[config.mk]
export PLATFORM = ihp-sg13g2
export DESIGN_NAME = ext
export DESIGN_NICKNAME = d
export VERILOG_FILES = /design/src/rtl/ext.sv
export SDC_FILE = /design/constraint.sdc
export NUM_CORES = 1
export LEC_CHECK = 0
export BUFFER_PORTS_ARGS = -buffer_cell sg13g2_buf_2
export CAP_MARGIN = 30
export CORE_MARGIN = 25
export CORE_UTILIZATION = 54
export CTS_CLUSTER_DIAMETER = 40
export DETAILED_ROUTE_END_ITERATION = 6
export PLACE_DENSITY = 0.87
export SLEW_MARGIN = 20
export SYNTH_ARGS = -nofsm -noshare
export SYNTH_HDL_FRONTEND = slang
export SYNTH_SLANG_ARGS = --single-unit
[constraint.sdc]
create_clock -name clk -period 1.2 [get_ports clk]
set_input_delay 0.06 -clock clk [delete_from_list [all_inputs] [get_ports clk]]
set_output_delay 0.06 -clock clk [all_outputs]
set_load 0.02 [all_outputs]
[src/rtl/ext.sv]
// Immediate extender: forms the selected immediate from instr[31:7] and
// registers it. Dout clears asynchronously on rst and holds while en is low.
module ext (
   input  logic        clk,
   input  logic        rst,
   input  logic        en,
   input  logic [2:0]  CEU,
   input  logic [24:0] Dint,
   output logic [31:0] Dout
);

   logic        s;
   logic [31:0] imm;

   assign s = Dint[24];

   always_comb begin
      imm = 32'h0000_0000;
      case (CEU)
         3'b000:  imm = {{20{s}}, Dint[24:13]};
         3'b001:  imm = {{20{s}}, Dint[24:18], Dint[4:0]};
         3'b010:  imm = {{19{s}}, s, Dint[0], Dint[23:18], Dint[4:1], 1'b0};
         3'b011:  imm = {Dint[24:5], 12'b0};
         3'b100:  imm = {{11{s}}, s, Dint[12:5], Dint[13], Dint[23:14], 1'b0};
         3'b101:  imm = {27'b0, Dint[17:13]};
         3'b110:  imm = {27'b0, Dint[12:8]};
         default: imm = 32'h0000_0000;
      endcase
   end

   always_ff @(posedge clk or posedge rst) begin
      if (rst)
         Dout <= 32'h0000_0000;
      else if (en)
         Dout <= imm;
   end

endmodule

Word-level counts from Yosys, hierarchy flattened
Index checks and enable logic that the tools add are counted.

Flip-flop bits (word level): 32. Bits in latches: 0. Memory bits (writable): 0. Memory bits (read-only): 0. Input port bits: 31. Output and inout bits: 32. Memories: 0.

Add/sub/neg operators: 0. Multiply operators: 0. Divide/modulo/power cells: 0. Order comparisons: 0. Equal/unequal tests: 6. Shift operators: 0. Multiplexer cells: 1. Bitwise operators: 0. Reductions and logical operators: 1.

Operator list (count): $pmux W32 S7 (1); $eq A3 B3 Y1 const B (3); $eq A3 B2 Y1 const B (2); $eq A3 B1 Y1 const B (1); $logic_not A3 Y1 (1).

Logic depth before layout (Yosys ltp)
Gate-level depths: netlist of run 1.

Depth in word-level cells: 2. Gate-level depth with buffers: 6. Mapped depth without buffers: 4.

Worst setup path before layout of run 1
No wires, ideal clock.

Path kind: input to register. Start point: input CEU[0]. End point: register Dout[1]. Setup time: 129 ps. Data arrival time: 617 ps. Required time: 1071 ps. Setup slack: 454 ps. Cell stages on the path: 5. Path through: buf_8 -> nor2b_1 -> mux2_1 -> a22oi_1 -> a21oi_1.

Word-level cells in the longest chain between the ends: 2. Elaborated cells between the ends (all ways): 8.

RTL lines: from (decl) (RTL line 7) `input logic [2:0] CEU,`; $eq A3 B3 Y1, or another cell as far along (RTL line 19) `case (CEU)`; $pmux W32 S7 * (RTL line 19); to (signal assigned) (RTL line 35) `Dout <= imm;`; to (decl) (RTL line 9) `output logic [31:0] Dout`.

Every way passes the cells marked *; elsewhere a longest branch is shown, timed or not. A chain may end at the register's enable or synchronous reset.

Worst setup path in the final report of run 1
Start point: input CEU[0]. End point: register Dout[18].

Same word-level chain as after synthesis.

==> qor_table.md, run 1 <==
| Parameter | This run |
|---|---|
| PortBufs | 62 |
| Number of max-fanout violations in the final report | 0 |
| Count of pins on the block boundary | 63 |
| Sequential share of the synthesized area | 0.549 |
| Layout fillers | 238 |
| Initial antenna violation count | 0 |
| Arrival time reported for the critical path endpoint | 0.89 ns |
| Vias in the first global route | 1,503 |
| Net count after synthesis | 202 |
| Fraction of post-synthesis cell area in the top cell type by area | 0.549 |
| Area grow syn2layout | 25.3% |
| Slowest cell on the critical path | o21ai_1 |
| Die outline area | 15,100 um2 |
| Post-detailed-route via-to-cell ratio | 5.60 |
| Detailed-routing wirelength on Metal2 | 3.80 mm |
| Count of nets after finishing | 285 |
| Worst slew pin tran | 0.429 ns |
| Main area contributors after synthesis | dfrbpq_1 (55%), a21oi_1 (7.0%), nand2_1 (5.8%), nand3_1 (5.4%), mux2_1 (3.8%) |
| Placed wire-length estimate | 5.70 mm |
| Run status | complete, no violations |
| Routed wire length on Metal3 | 2.89 mm |
| Static leakage power | 0.103 uW |
| Critical path endpoint category | register |
| ANT nets after route | 0 |
| Count of instances resized after the clock tree is built | 0 |
| Vertical extent of the die | 123 um |
| Final sum of negative setup slack | 0 ns |
| Total GRT Usage | 0.0626 |
| CP Cell Sequence | buf_2 -> nand2b_1 -> o21ai_1 -> a21oi_1 -> a21oi_1 |
| Max VDD drop | 10.7 mV |
| Wire length of the first global-routing pass | 10.4 mm |
| Worst rel slew slack | 0.829 |
| Launch point of the worst hold path | Dint[5] |
| Total via count in the routed design | 1,412 |
| Layout Utilization | 0.731 |
| Core footprint | 4900 um2 |
| Flip-flop count of the largest register after layout | 32 |
| Setup repair after global routing missed its margin | false |
| Max capacitance violation total | 0 |
| Setup crit start kind | input port |
| Cell class contributing the biggest share of worst-path delay | compound AO/OA/AOI/OAI gates |
| Maximum clock frequency | 1260 MHz |
| Power per cell area | 689 nW/um2 |
| Critical Path Fanout Max | 8 |
| Biggest cell delay along the critical path | 0.36 ns |
| Detailed Route WL | 6.78 mm |
| Final period demand of the worst path | 0.796 ns |
| Netlist area before placement | 2860 um2 |
| Top register by number of flip-flops | Dout |
| Worst R2R Start | Dout[7] |
| Top Metal Used | Metal4 |
| TritonCTS clock tree | done |
| Number of instances in the synthesized netlist | 171 |
| Placer Congestion | 0.505 |
| Max-slew violation total from the final report | 0 |
| Post-synth cell types | 23 |
| Final setup viols | 0 |
| Worst Clk Skew | 0 ns |
| Yosys warning total | 1 |
| Chip width | 123 um |
| Routed wirelength normalized by instance count | 26.9 um |
| Crit path required time | 1.29 ns |
| Fraction of final layout cells with drive strength greater than 1 | 0.313 |
| Number of iterations in the first detailed-routing pass | 4 |
| # Post-CTS Setup Buffers | 0 |
| Worst Setup Path Type | input port to register |
| Total congestion overflow after global routing | 0 |
| Most frequent standard cell in the layout excluding fill and tap cells | buf_2 |
| Clock latency on the worst-skew pair | 0.21 ns |
| Startpoint of the most critical setup path | CEU[0] |
| Root Buffer | buf_4 |
| Number of antenna cells inserted | 0 |
| Kind of path behind the tightest hold check | input port to register |
| Num Clock Sinks | 32 |
| Tap cells | 0 |
| Flops & latches, synth | 32 |
| Post-CTS Hold Fix Bufs | 0 |
| Count of standard-cell rows | 18 |
| Cell type with the highest occurrence count on the critical path | a21oi_1 |
| Most frequent cells in the layout | buf_2 (63), dfrbpq_1 (32), nand2_1 (23), a21oi_1 (22), buf_1 (20) |
| Number of buffers inserted during clock tree synthesis | 9 |
| Mean Syn Cell Area | 16.7 um2 |
| H-tree levels | 3 |
| Count of routing violations after the opening detailed-route iteration | 91 |
| Starting density of the core | 0.583 |
| CTS max path bufs | 2 |
| Largest registers in the final layout | Dout x32 |
| Buffers & Inverters on Critical Path | 1 |
| Final Hold Violating Endpoints | 0 |
| CTS clock-pin slew for the worst setup and hold paths | 0.04 ns |
| Metal4 wirelength from detailed routing | 94 um |
| Fraction of the cycle the final worst path needs | 0.663 |
| DRC Markers | 0 |
| Leading area contributor after synthesis | dfrbpq_1 |
| Maximum number of pins on one net before global-route repair | 9 |
[area by class of cell]
type,instances,area (um2),area share
clock buffer,9,131,0.0365
multi-input combinational,114,1090,0.304
inverter,14,76.2,0.0213
timing repair buffer,83,717,0.200
sequential,32,1570,0.438
[report_power, final]
part	internal [uW]	switching (uW)
logic	147	212
clock network	273	233
registers	1560	38.4
[layer usage]
layer | global-route usage | vias up
Metal1 | - | 766
Metal4 | 0 | 0
Metal5 | 0 | -
Metal3 | 0.0980 | 16
Metal2 | 0.159 | 630
[worst paths after layout]
path                                 end  slack, ns  depth (start not counted)
worst min-delay path            Dout[12]       0.03                          3
worst min register to register   Dout[5]       0.29                          2
worst max register to register   Dout[7]       0.74                          2
worst max-delay path            Dout[18]       0.40                          5
max in group asynchronous       Dout[31]       0.72                          3
min in group asynchronous       Dout[24]       0.17                          2
[tightest hold or removal path, delay by kind of cell]
kind	cells	cell delay, ns
AOI/OAI and AO/OA	2	0.10
buffers and inverters	1	0.06
[Yosys cell counts (all sizes together)]
master and n:
nand3 17, nand3b 4, mux2 6, a221oi 1, and3 1, a22oi 6
a21oi 22, xnor2 1, nor2 9, nand2 23, inv 14, nand2b 2
a21o 1, dfrbpq 32, buf 11, nor2b 2, o21ai 11, or2 6
and2 2
[cell families after synthesis]
logic type                share of synthesized area
muxes                                        0.0381
DFF                                           0.549
xor gates and xnor gates                    0.00508
and+or+nand+nor                               0.201
buffers and inverters                        0.0699
AOI/OAI and AO/OA                             0.137
[stage by stage]
| step | instance area, um2 | hold WS, ns | power, uW | setup WS, ns | std cells |
|---|---|---|---|---|---|
| detailed placement | 3450 | 0.255 | 1980 | 0.193 | 243 |
| CTS | 3580 | 0.0247 | 2480 | 0.425 | 252 |
| floorplan | 2860 | 0.163 | 1800 | 0.378 | 171 |
| global route | 3580 | 0.0149 | 2560 | 0.320 | 252 |
| global placement | 3450 | 0.243 | 1960 | 0.262 | 243 |
| finish | 3580 | 0.0310 | 2470 | 0.404 | 252 |
Power figures use the tool's default switching activity.
==> run 2, diff against run 1 <==
--- a/config.mk
+++ b/config.mk
@@ -8,10 +8,10 @@
 export BUFFER_PORTS_ARGS = -buffer_cell sg13g2_buf_2
 export CAP_MARGIN = 30
 export CORE_MARGIN = 25
-export CORE_UTILIZATION = 54
+export CORE_UTILIZATION = 50
 export CTS_CLUSTER_DIAMETER = 40
 export DETAILED_ROUTE_END_ITERATION = 6
-export PLACE_DENSITY = 0.87
+export PLACE_DENSITY = 0.81
 export SLEW_MARGIN = 20
 export SYNTH_ARGS = -nofsm -noshare
 export SYNTH_HDL_FRONTEND = slang
==> constraint.sdc (replaced) <==
create_clock -name clk -period 0.81 [get_ports clk]
set_input_delay 0.0405 -clock clk [delete_from_list [all_inputs] [get_ports clk]]
set_output_delay 0.0405 -clock clk [all_outputs]
set_load 0.02 [all_outputs]
==> run 2 against run 1 <==
Clock-buffer cell count did not move. Core utilization fell by 2.8 points. Combinational power rose by 59%. Setup slack got worse by 0.27 ns. Hold slack got worse by 0.017 ns. First-iteration DRC count fell by 33%. Final area rose by 5.5%. Register-to-register slack got worse by 0.40 ns.
==> qor_table.md, run 2 (synthesis gave the netlist of run 1 again) <==
| Parameter | This run | vs previous |
|---|---|---|
| Run status | complete, no violations | unchanged |
| CP Capture Point | Dout[4] | was Dout[18] |
| Worst rel slew slack | 0.913 | was 0.829 |
| Root Buffer | buf_4 | unchanged |
| ANT nets after route | 0 | unchanged |
| Cell class contributing the biggest share of worst-path delay | buffers and inverters | was compound AO/OA/AOI/OAI gates |
| Critical path endpoint category | register | unchanged |
| CTS max path bufs | 2 | unchanged |
| Vias in the first global route | 1,535 | was 1,503 |
| Critical Path Fanout Max | 2 | was 8 |
| Max-slew violation total from the final report | 0 | unchanged |
| TritonCTS clock tree | done | unchanged |
| Routed wire length on Metal3 | 3.13 mm | was 2.89 mm |
| Total congestion overflow after global routing | 0 | unchanged |
| Detailed-routing wirelength on Metal2 | 3.57 mm | was 3.80 mm |
| Count of nets after finishing | 298 | was 285 |
| Maximum clock frequency | 1470 MHz |  |
| Fraction of final layout cells with drive strength greater than 1 | 0.328 | was 0.313 |
| Cell area after layout | 3780 um2 | was 3580 um2 |
| Final sum of negative setup slack | 0 ns | unchanged |
| Total via count in the routed design | 1,451 | was 1,412 |
| Total GRT Usage | 0.0604 | was 0.0626 |
| H-tree levels | 3 | unchanged |
| Count of instances resized after the clock tree is built | 0 | unchanged |
| # Post-CTS Setup Buffers | 0 | unchanged |
| Tap cells | 0 | unchanged |
| Detailed Route WL | 6.79 mm | was 6.78 mm |
| Most frequent cells in the layout | buf_2 (68), dfrbpq_1 (32), nand2_1 (23), a21oi_1 (22), buf_1 (20) | was buf_2 (63), dfrbpq_1 (32), nand2_1 (23), a21oi_1 (22), buf_1 (20) |
| Number of buffers inserted during clock tree synthesis | 9 | unchanged |
| DRC Markers | 0 | unchanged |
| Sequential Power Share | 0.639 | was 0.649 |
| Net switching power | 733 uW | was 484 uW |
| Initial antenna violation count | 0 | unchanged |
| Placed wire-length estimate | 5.56 mm | was 5.70 mm |
| Final setup viols | 0 | unchanged |
| Startpoint of the most critical setup path | Dint[12] | was CEU[0] |
| Clock latency on the worst-skew pair | 0.22 ns | was 0.21 ns |
| Post-CTS Hold Fix Bufs | 2 | was 0 |
| Post-Route Hold Slack | 0.0142 ns | was 0.0310 ns |
| Placer Congestion | 0.544 | was 0.505 |
| Final period demand of the worst path | 0.679 ns |  |
| Slowest cell on the critical path | dlygate4sd3_1 | was o21ai_1 |
| Area grow syn2layout | 32.3% | was 25.3% |
| Biggest cell delay along the critical path | 0.36 ns | about the same |
| Crit path required time | 0.91 ns | was 1.29 ns |
| Buffers & Inverters on Critical Path | 2 | was 1 |
| Count of pins on the block boundary | 63 | unchanged |
| Number of max-fanout violations in the final report | 0 | unchanged |
| Setup crit start kind | input port | unchanged |
| Wire length of the first global-routing pass | 10.1 mm | was 10.4 mm |
| Largest registers in the final layout | Dout x32 | unchanged |
| Fraction of the cycle the final worst path needs | 0.839 |  |
| Setup repair after global routing missed its margin | false | unchanged |
| Arrival time reported for the critical path endpoint | 0.78 ns | was 0.89 ns |
| Most frequent standard cell in the layout excluding fill and tap cells | buf_2 | unchanged |
| Top register by number of flip-flops | Dout | unchanged |
| Worst R2R Setup Slack | 0.34 ns | was 0.74 ns |
| Starting density of the core | 0.531 | was 0.583 |
| Area after DPL | 3570 um2 | was 3450 um2 |
| Worst Setup Path Type | input port to register | unchanged |
| Comb pwr share | 0.155 | was 0.146 |
| Vertical extent of the die | 126 um | was 123 um |
| Metal4 wirelength from detailed routing | 92 um | was 94 um |
| End of the worst register-to-register path | Dout[8] | was Dout[7] |
| Worst R2R Start | Dout[8] | was Dout[7] |
| Static leakage power | 0.124 uW | was 0.103 uW |
| Max capacitance violation total | 0 | unchanged |
| Kind of path behind the tightest hold check | input port to register | unchanged |
| Worst Clk Skew | 0 ns | unchanged |
| Number of stages on the worst setup path | 5 | unchanged |
| Flip-flop count of the largest register after layout | 32 | unchanged |
| Power per cell area | 980 nW/um2 | was 689 nW/um2 |
| Number of iterations in the first detailed-routing pass | 5 | was 4 |
| CTS clock-pin slew for the worst setup and hold paths | 0.04 ns | about the same |
| Max VDD drop | 4.16 mV | was 10.7 mV |
| Final Hold Violating Endpoints | 0 | unchanged |
| Die outline area | 15,800 um2 | was 15,100 um2 |
| Num Clock Sinks | 32 | unchanged |
| Number of antenna cells inserted | 0 | unchanged |
| Count of standard-cell rows | 19 | was 18 |
| Clock network power share | 0.207 | was 0.206 |
| Switching power share of the total | 0.198 | was 0.196 |
| Cell-internal power | 2970 uW | was 1980 uW |
| Count of routing violations after the opening detailed-route iteration | 61 | was 91 |
| Routed wirelength normalized by instance count | 25.6 um | was 26.9 um |
| Chip width | 126 um | was 123 um |
| Worst slew pin tran | 0.219 ns | was 0.429 ns |
| Post-detailed-route via-to-cell ratio | 5.48 | was 5.60 |
| CP Cell Sequence | dlygate4sd3_1 -> buf_2 -> mux2_1 -> a22oi_1 -> a21oi_1 | was buf_2 -> nand2b_1 -> o21ai_1 -> a21oi_1 -> a21oi_1 |
| Maximum number of pins on one net before global-route repair | 9 | unchanged |
| Core footprint | 5380 um2 | was 4900 um2 |
| Worst-case reg-to-reg path depth | 2 | unchanged |
| PortBufs | 62 | unchanged |
[run 2: cell type report]
type	instances	area, um2
Clock buffer	9	131
Fill cell	275	1600
Inverter	14	76.2
Multi-Input combinational cell	114	1090
Sequential cell	32	1570
Timing Repair Buffer	96	914
[run 2: per-stage QoR]
stage	worst slack (ns)	cells	power, uW	utilization
finish	0.131	265	3700	0.702
global route	0.139	265	3870	0.702
CTS	0.200	262	3730	0.693
detailed placement	-0.0365	251	2950	0.663
global placement	-0.0187	251	2930	0.663
floorplan	0.00764	171	2670	-
[run 2: routing by layer]
layer   GRT usage  share of wire  vias up
Metal2      0.143           0.53      641
Metal5          0              0        -
Metal1          -              -      793
Metal3      0.103           0.46       17
Metal4          0          0.014        0
[run 2: worst min-delay path: stages]
cell and delay, ns:
buf_2 0.07, a21oi_1 0.06, a21oi_1 0.03
[run 2: power groups by stage]
stage	clock network, uW	registers, uW	logic, uW
finish	765	2360	572
global route	867	2370	628
CTS	790	2370	570
detailed placement	0	2380	562
global placement	0	2380	554
floorplan	0	2470	200
[run 2: worst min-delay path by stage]
stage	start	endpoint	cells past startpoint
detailed placement	Dint[7]	Dout[14]	3
CTS	Dint[6]	Dout[13]	3
finish	Dint[8]	Dout[15]	3
global placement	Dint[5]	Dout[12]	3
floorplan	Dint[24]	Dout[31]	2
global route	Dint[8]	Dout[15]	3
==> run 3, diff against run 2 <==
==> constraint.sdc (replaced) <==
create_clock -name clk -period 0.8 [get_ports clk]
set_input_delay 0.04 -clock clk [delete_from_list [all_inputs] [get_ports clk]]
set_output_delay 0.04 -clock clk [all_outputs]
set_load 0.02 [all_outputs]
==> run 3 against run 2 <==
Die area is the same. Core utilization shrank 0.74 points. Clock power is essentially flat. First-iteration DRC count grew 8.2%. Critical path depth is the same. Hold slack lost 0.00051 ns. Wire length grew 0.24%. Cell count shrank 2.3%. Final area shrank 1.1%. Register-to-register slack gained 0.02 ns. Critical path type unchanged.
==> qor_table.md, run 3 (synthesis gave the netlist of run 1 again) <==
| Parameter | This run | vs previous |
|---|---|---|
| Run status | complete, no violations | unchanged |
| Routed wirelength normalized by instance count | 26.3 um | was 25.6 um |
| Comb pwr share | 0.154 | was 0.155 |
| Chip width | 126 um | unchanged |
| Number of iterations in the first detailed-routing pass | 4 | was 5 |
| Worst slew pin tran | 0.231 ns | was 0.219 ns |
| Worst rel slew slack | 0.908 | was 0.913 |
| CTS clock-pin slew for the worst setup and hold paths | 0.04 ns | about the same |
| Number of buffers inserted during clock tree synthesis | 9 | unchanged |
| Vertical extent of the die | 126 um | unchanged |
| Sequential Power Share | 0.642 | was 0.639 |
| Post-route non-filler standard cell count | 259 | was 265 |
| Starting density of the core | 0.531 | unchanged |
| Power per cell area | 998 nW/um2 | was 980 nW/um2 |
| Maximum number of pins on one net before global-route repair | 9 | unchanged |
| Fraction of the cycle the final worst path needs | 0.788 |  |
| Post-CTS Hold Fix Bufs | 0 | was 2 |
| Most frequent standard cell in the layout excluding fill and tap cells | buf_2 | unchanged |
| CP Cell Sequence | buf_2 -> nor2b_1 -> mux2_1 -> a22oi_1 -> a21oi_1 | was dlygate4sd3_1 -> buf_2 -> mux2_1 -> a22oi_1 -> a21oi_1 |
| TritonCTS clock tree | done | unchanged |
| Number of stages on the worst setup path | 5 | unchanged |
| Fraction of final layout cells with drive strength greater than 1 | 0.347 | was 0.328 |
| Static leakage power | 0.127 uW | was 0.124 uW |
| Worst Clk Skew | 0 ns | unchanged |
| Final sum of negative setup slack | 0 ns | unchanged |
| Arrival time reported for the critical path endpoint | 0.72 ns | was 0.78 ns |
| Total power of the final layout | 3730 uW | was 3700 uW |
| Count of instances resized after the clock tree is built | 0 | unchanged |
| Buffers & Inverters on Critical Path | 1 | was 2 |
| Die outline area | 15,800 um2 | unchanged |
| Biggest cell delay along the critical path | 0.22 ns | was 0.36 ns |
| Top register by number of flip-flops | Dout | unchanged |
| Count of routing violations after the opening detailed-route iteration | 66 | was 61 |
| Layout Utilization | 0.695 | was 0.702 |
| Count of standard-cell rows | 19 | unchanged |
| Worst-case reg-to-reg path depth | 2 | unchanged |
| Cell class contributing the biggest share of worst-path delay | multiplexers | was buffers and inverters |
| H-tree levels | 3 | unchanged |
| Detailed Route WL | 6.80 mm | was 6.79 mm |
| Layout fillers | 281 | was 275 |
| Critical path endpoint category | register | unchanged |
| Post-detailed-route via-to-cell ratio | 5.51 | was 5.48 |
| Cell-internal power | 3000 uW | was 2970 uW |
| Critical Path Fanout Max | 8 | was 2 |
| Total GRT Usage | 0.0603 | was 0.0604 |
| Num Clock Sinks | 32 | unchanged |
| Wire length of the first global-routing pass | 10.2 mm | was 10.1 mm |
| Area grow syn2layout | 30.9% | was 32.3% |
| Largest registers in the final layout | Dout x32 | unchanged |
| Clock latency on the worst-skew pair | 0.21 ns | was 0.22 ns |
| Crit path required time | 0.89 ns | was 0.91 ns |
| Root Buffer | buf_4 | unchanged |
| Number of antenna cells inserted | 0 | unchanged |
| Post-Route Hold Slack | 0.0137 ns | was 0.0142 ns |
| ANT nets after route | 0 | unchanged |
| Number of instances in the placed design | 248 | was 251 |
| Net switching power | 728 uW | was 733 uW |
| Kind of path behind the tightest hold check | input port to register | unchanged |
| Tap cells | 0 | unchanged |
| Placed wire-length estimate | 5.65 mm | was 5.56 mm |
| Final Hold Violating Endpoints | 0 | unchanged |
| Flip-flop count of the largest register after layout | 32 | unchanged |
| Count of nets after finishing | 292 | was 298 |
| Switching power share of the total | 0.195 | was 0.198 |
| Count of pins on the block boundary | 63 | unchanged |
| Vias in the first global route | 1,513 | was 1,535 |
| Setup crit start kind | input port | unchanged |
| Max VDD drop | 10.4 mV | was 4.16 mV |
| # Post-CTS Setup Buffers | 0 | unchanged |
| Number of cells on the worst hold path | 3 | unchanged |
| Max capacitance violation total | 0 | unchanged |
| Core footprint | 5380 um2 | unchanged |
| Slowest cell on the critical path | mux2_1 | was dlygate4sd3_1 |
| Final setup viols | 0 | unchanged |
| Number of max-fanout violations in the final report | 0 | unchanged |
| Total congestion overflow after global routing | 0 | unchanged |
| Total via count in the routed design | 1,427 | was 1,451 |
| Worst Setup Path Type | input port to register | unchanged |
| Maximum clock frequency | 1590 MHz |  |
| Clock network power share | 0.204 | was 0.207 |
| PortBufs | 62 | unchanged |
| DRC Markers | 0 | unchanged |
| Max-slew violation total from the final report | 0 | unchanged |
| Final period demand of the worst path | 0.630 ns |  |
| Most frequent cells in the layout | buf_2 (67), dfrbpq_1 (32), nand2_1 (23), a21oi_1 (22), nand3_1 (17) | was buf_2 (68), dfrbpq_1 (32), nand2_1 (23), a21oi_1 (22), buf_1 (20) |
| Placer Congestion | 0.547 | was 0.544 |
| CTS max path bufs | 2 | unchanged |
| Initial antenna violation count | 0 | unchanged |
| Setup repair after global routing missed its margin | false | unchanged |
run 3: cell count changes in the layout (fill, tap and decap cells not counted), sizes merged:
cell | previous run | this run
dlygate4sd3 | 5 | 2
buf | 100 | 97
run 3: cell type report:
type | count | area, um2 | share of cell area
flip-flops and latches | 32 | 1570 | 0.419
multi-input cells | 114 | 1090 | 0.291
repair buffers | 90 | 873 | 0.233
clock buffers | 9 | 131 | 0.0350
inverters | 14 | 78.0 | 0.0209
run 3: worst register-to-register path: stages, from the launching register on:
cell,delay [ns]
dfrbpq_1,0.18
nand2_1,0.07
o21ai_1,0.05
run 3: worst paths after layout:
kind | startpoint | endpoint | slack, ns
setup / recovery | CEU[2] | Dout[1] | 0.17
hold / removal | Dint[6] | Dout[13] | 0.01
setup reg to reg | Dout[8] | Dout[8] | 0.36
hold reg to reg | Dout[6] | Dout[6] | 0.29
max in group asynchronous | rst | Dout[25] | 0.45
min in group asynchronous | rst | Dout[26] | 0.05
run 3: power by group through the flow:
| stage | combinational, uW | sequential, uW | clock (uW) |
|---|---|---|---|
| global placement | 567 | 2410 | 0 |
| CTS | 578 | 2400 | 773 |
| finish | 575 | 2390 | 762 |
| detailed placement | 577 | 2420 | 0 |
| global route | 631 | 2410 | 851 |
| floorplan | 203 | 2500 | 0 |
run 3: layer usage:
layer | wire (um) | global-route usage | vias up
Metal5 | 0 | 0 | -
Metal4 | 83 | 0 | 0
Metal3 | 3010 | 0.0946 | 13
Metal2 | 3710 | 0.153 | 636
Metal1 | - | - | 778
run 3: stage by stage:
stage	setup WS, ns	cell area [um2]
2_1_floorplan	0.0743	2860
3_3_place_gp	0.0175	3570
3_5_place_dp	-0.0403	3570
4_1_cts	0.188	3710
5_1_grt	0.159	3740
6_report	0.170	3740
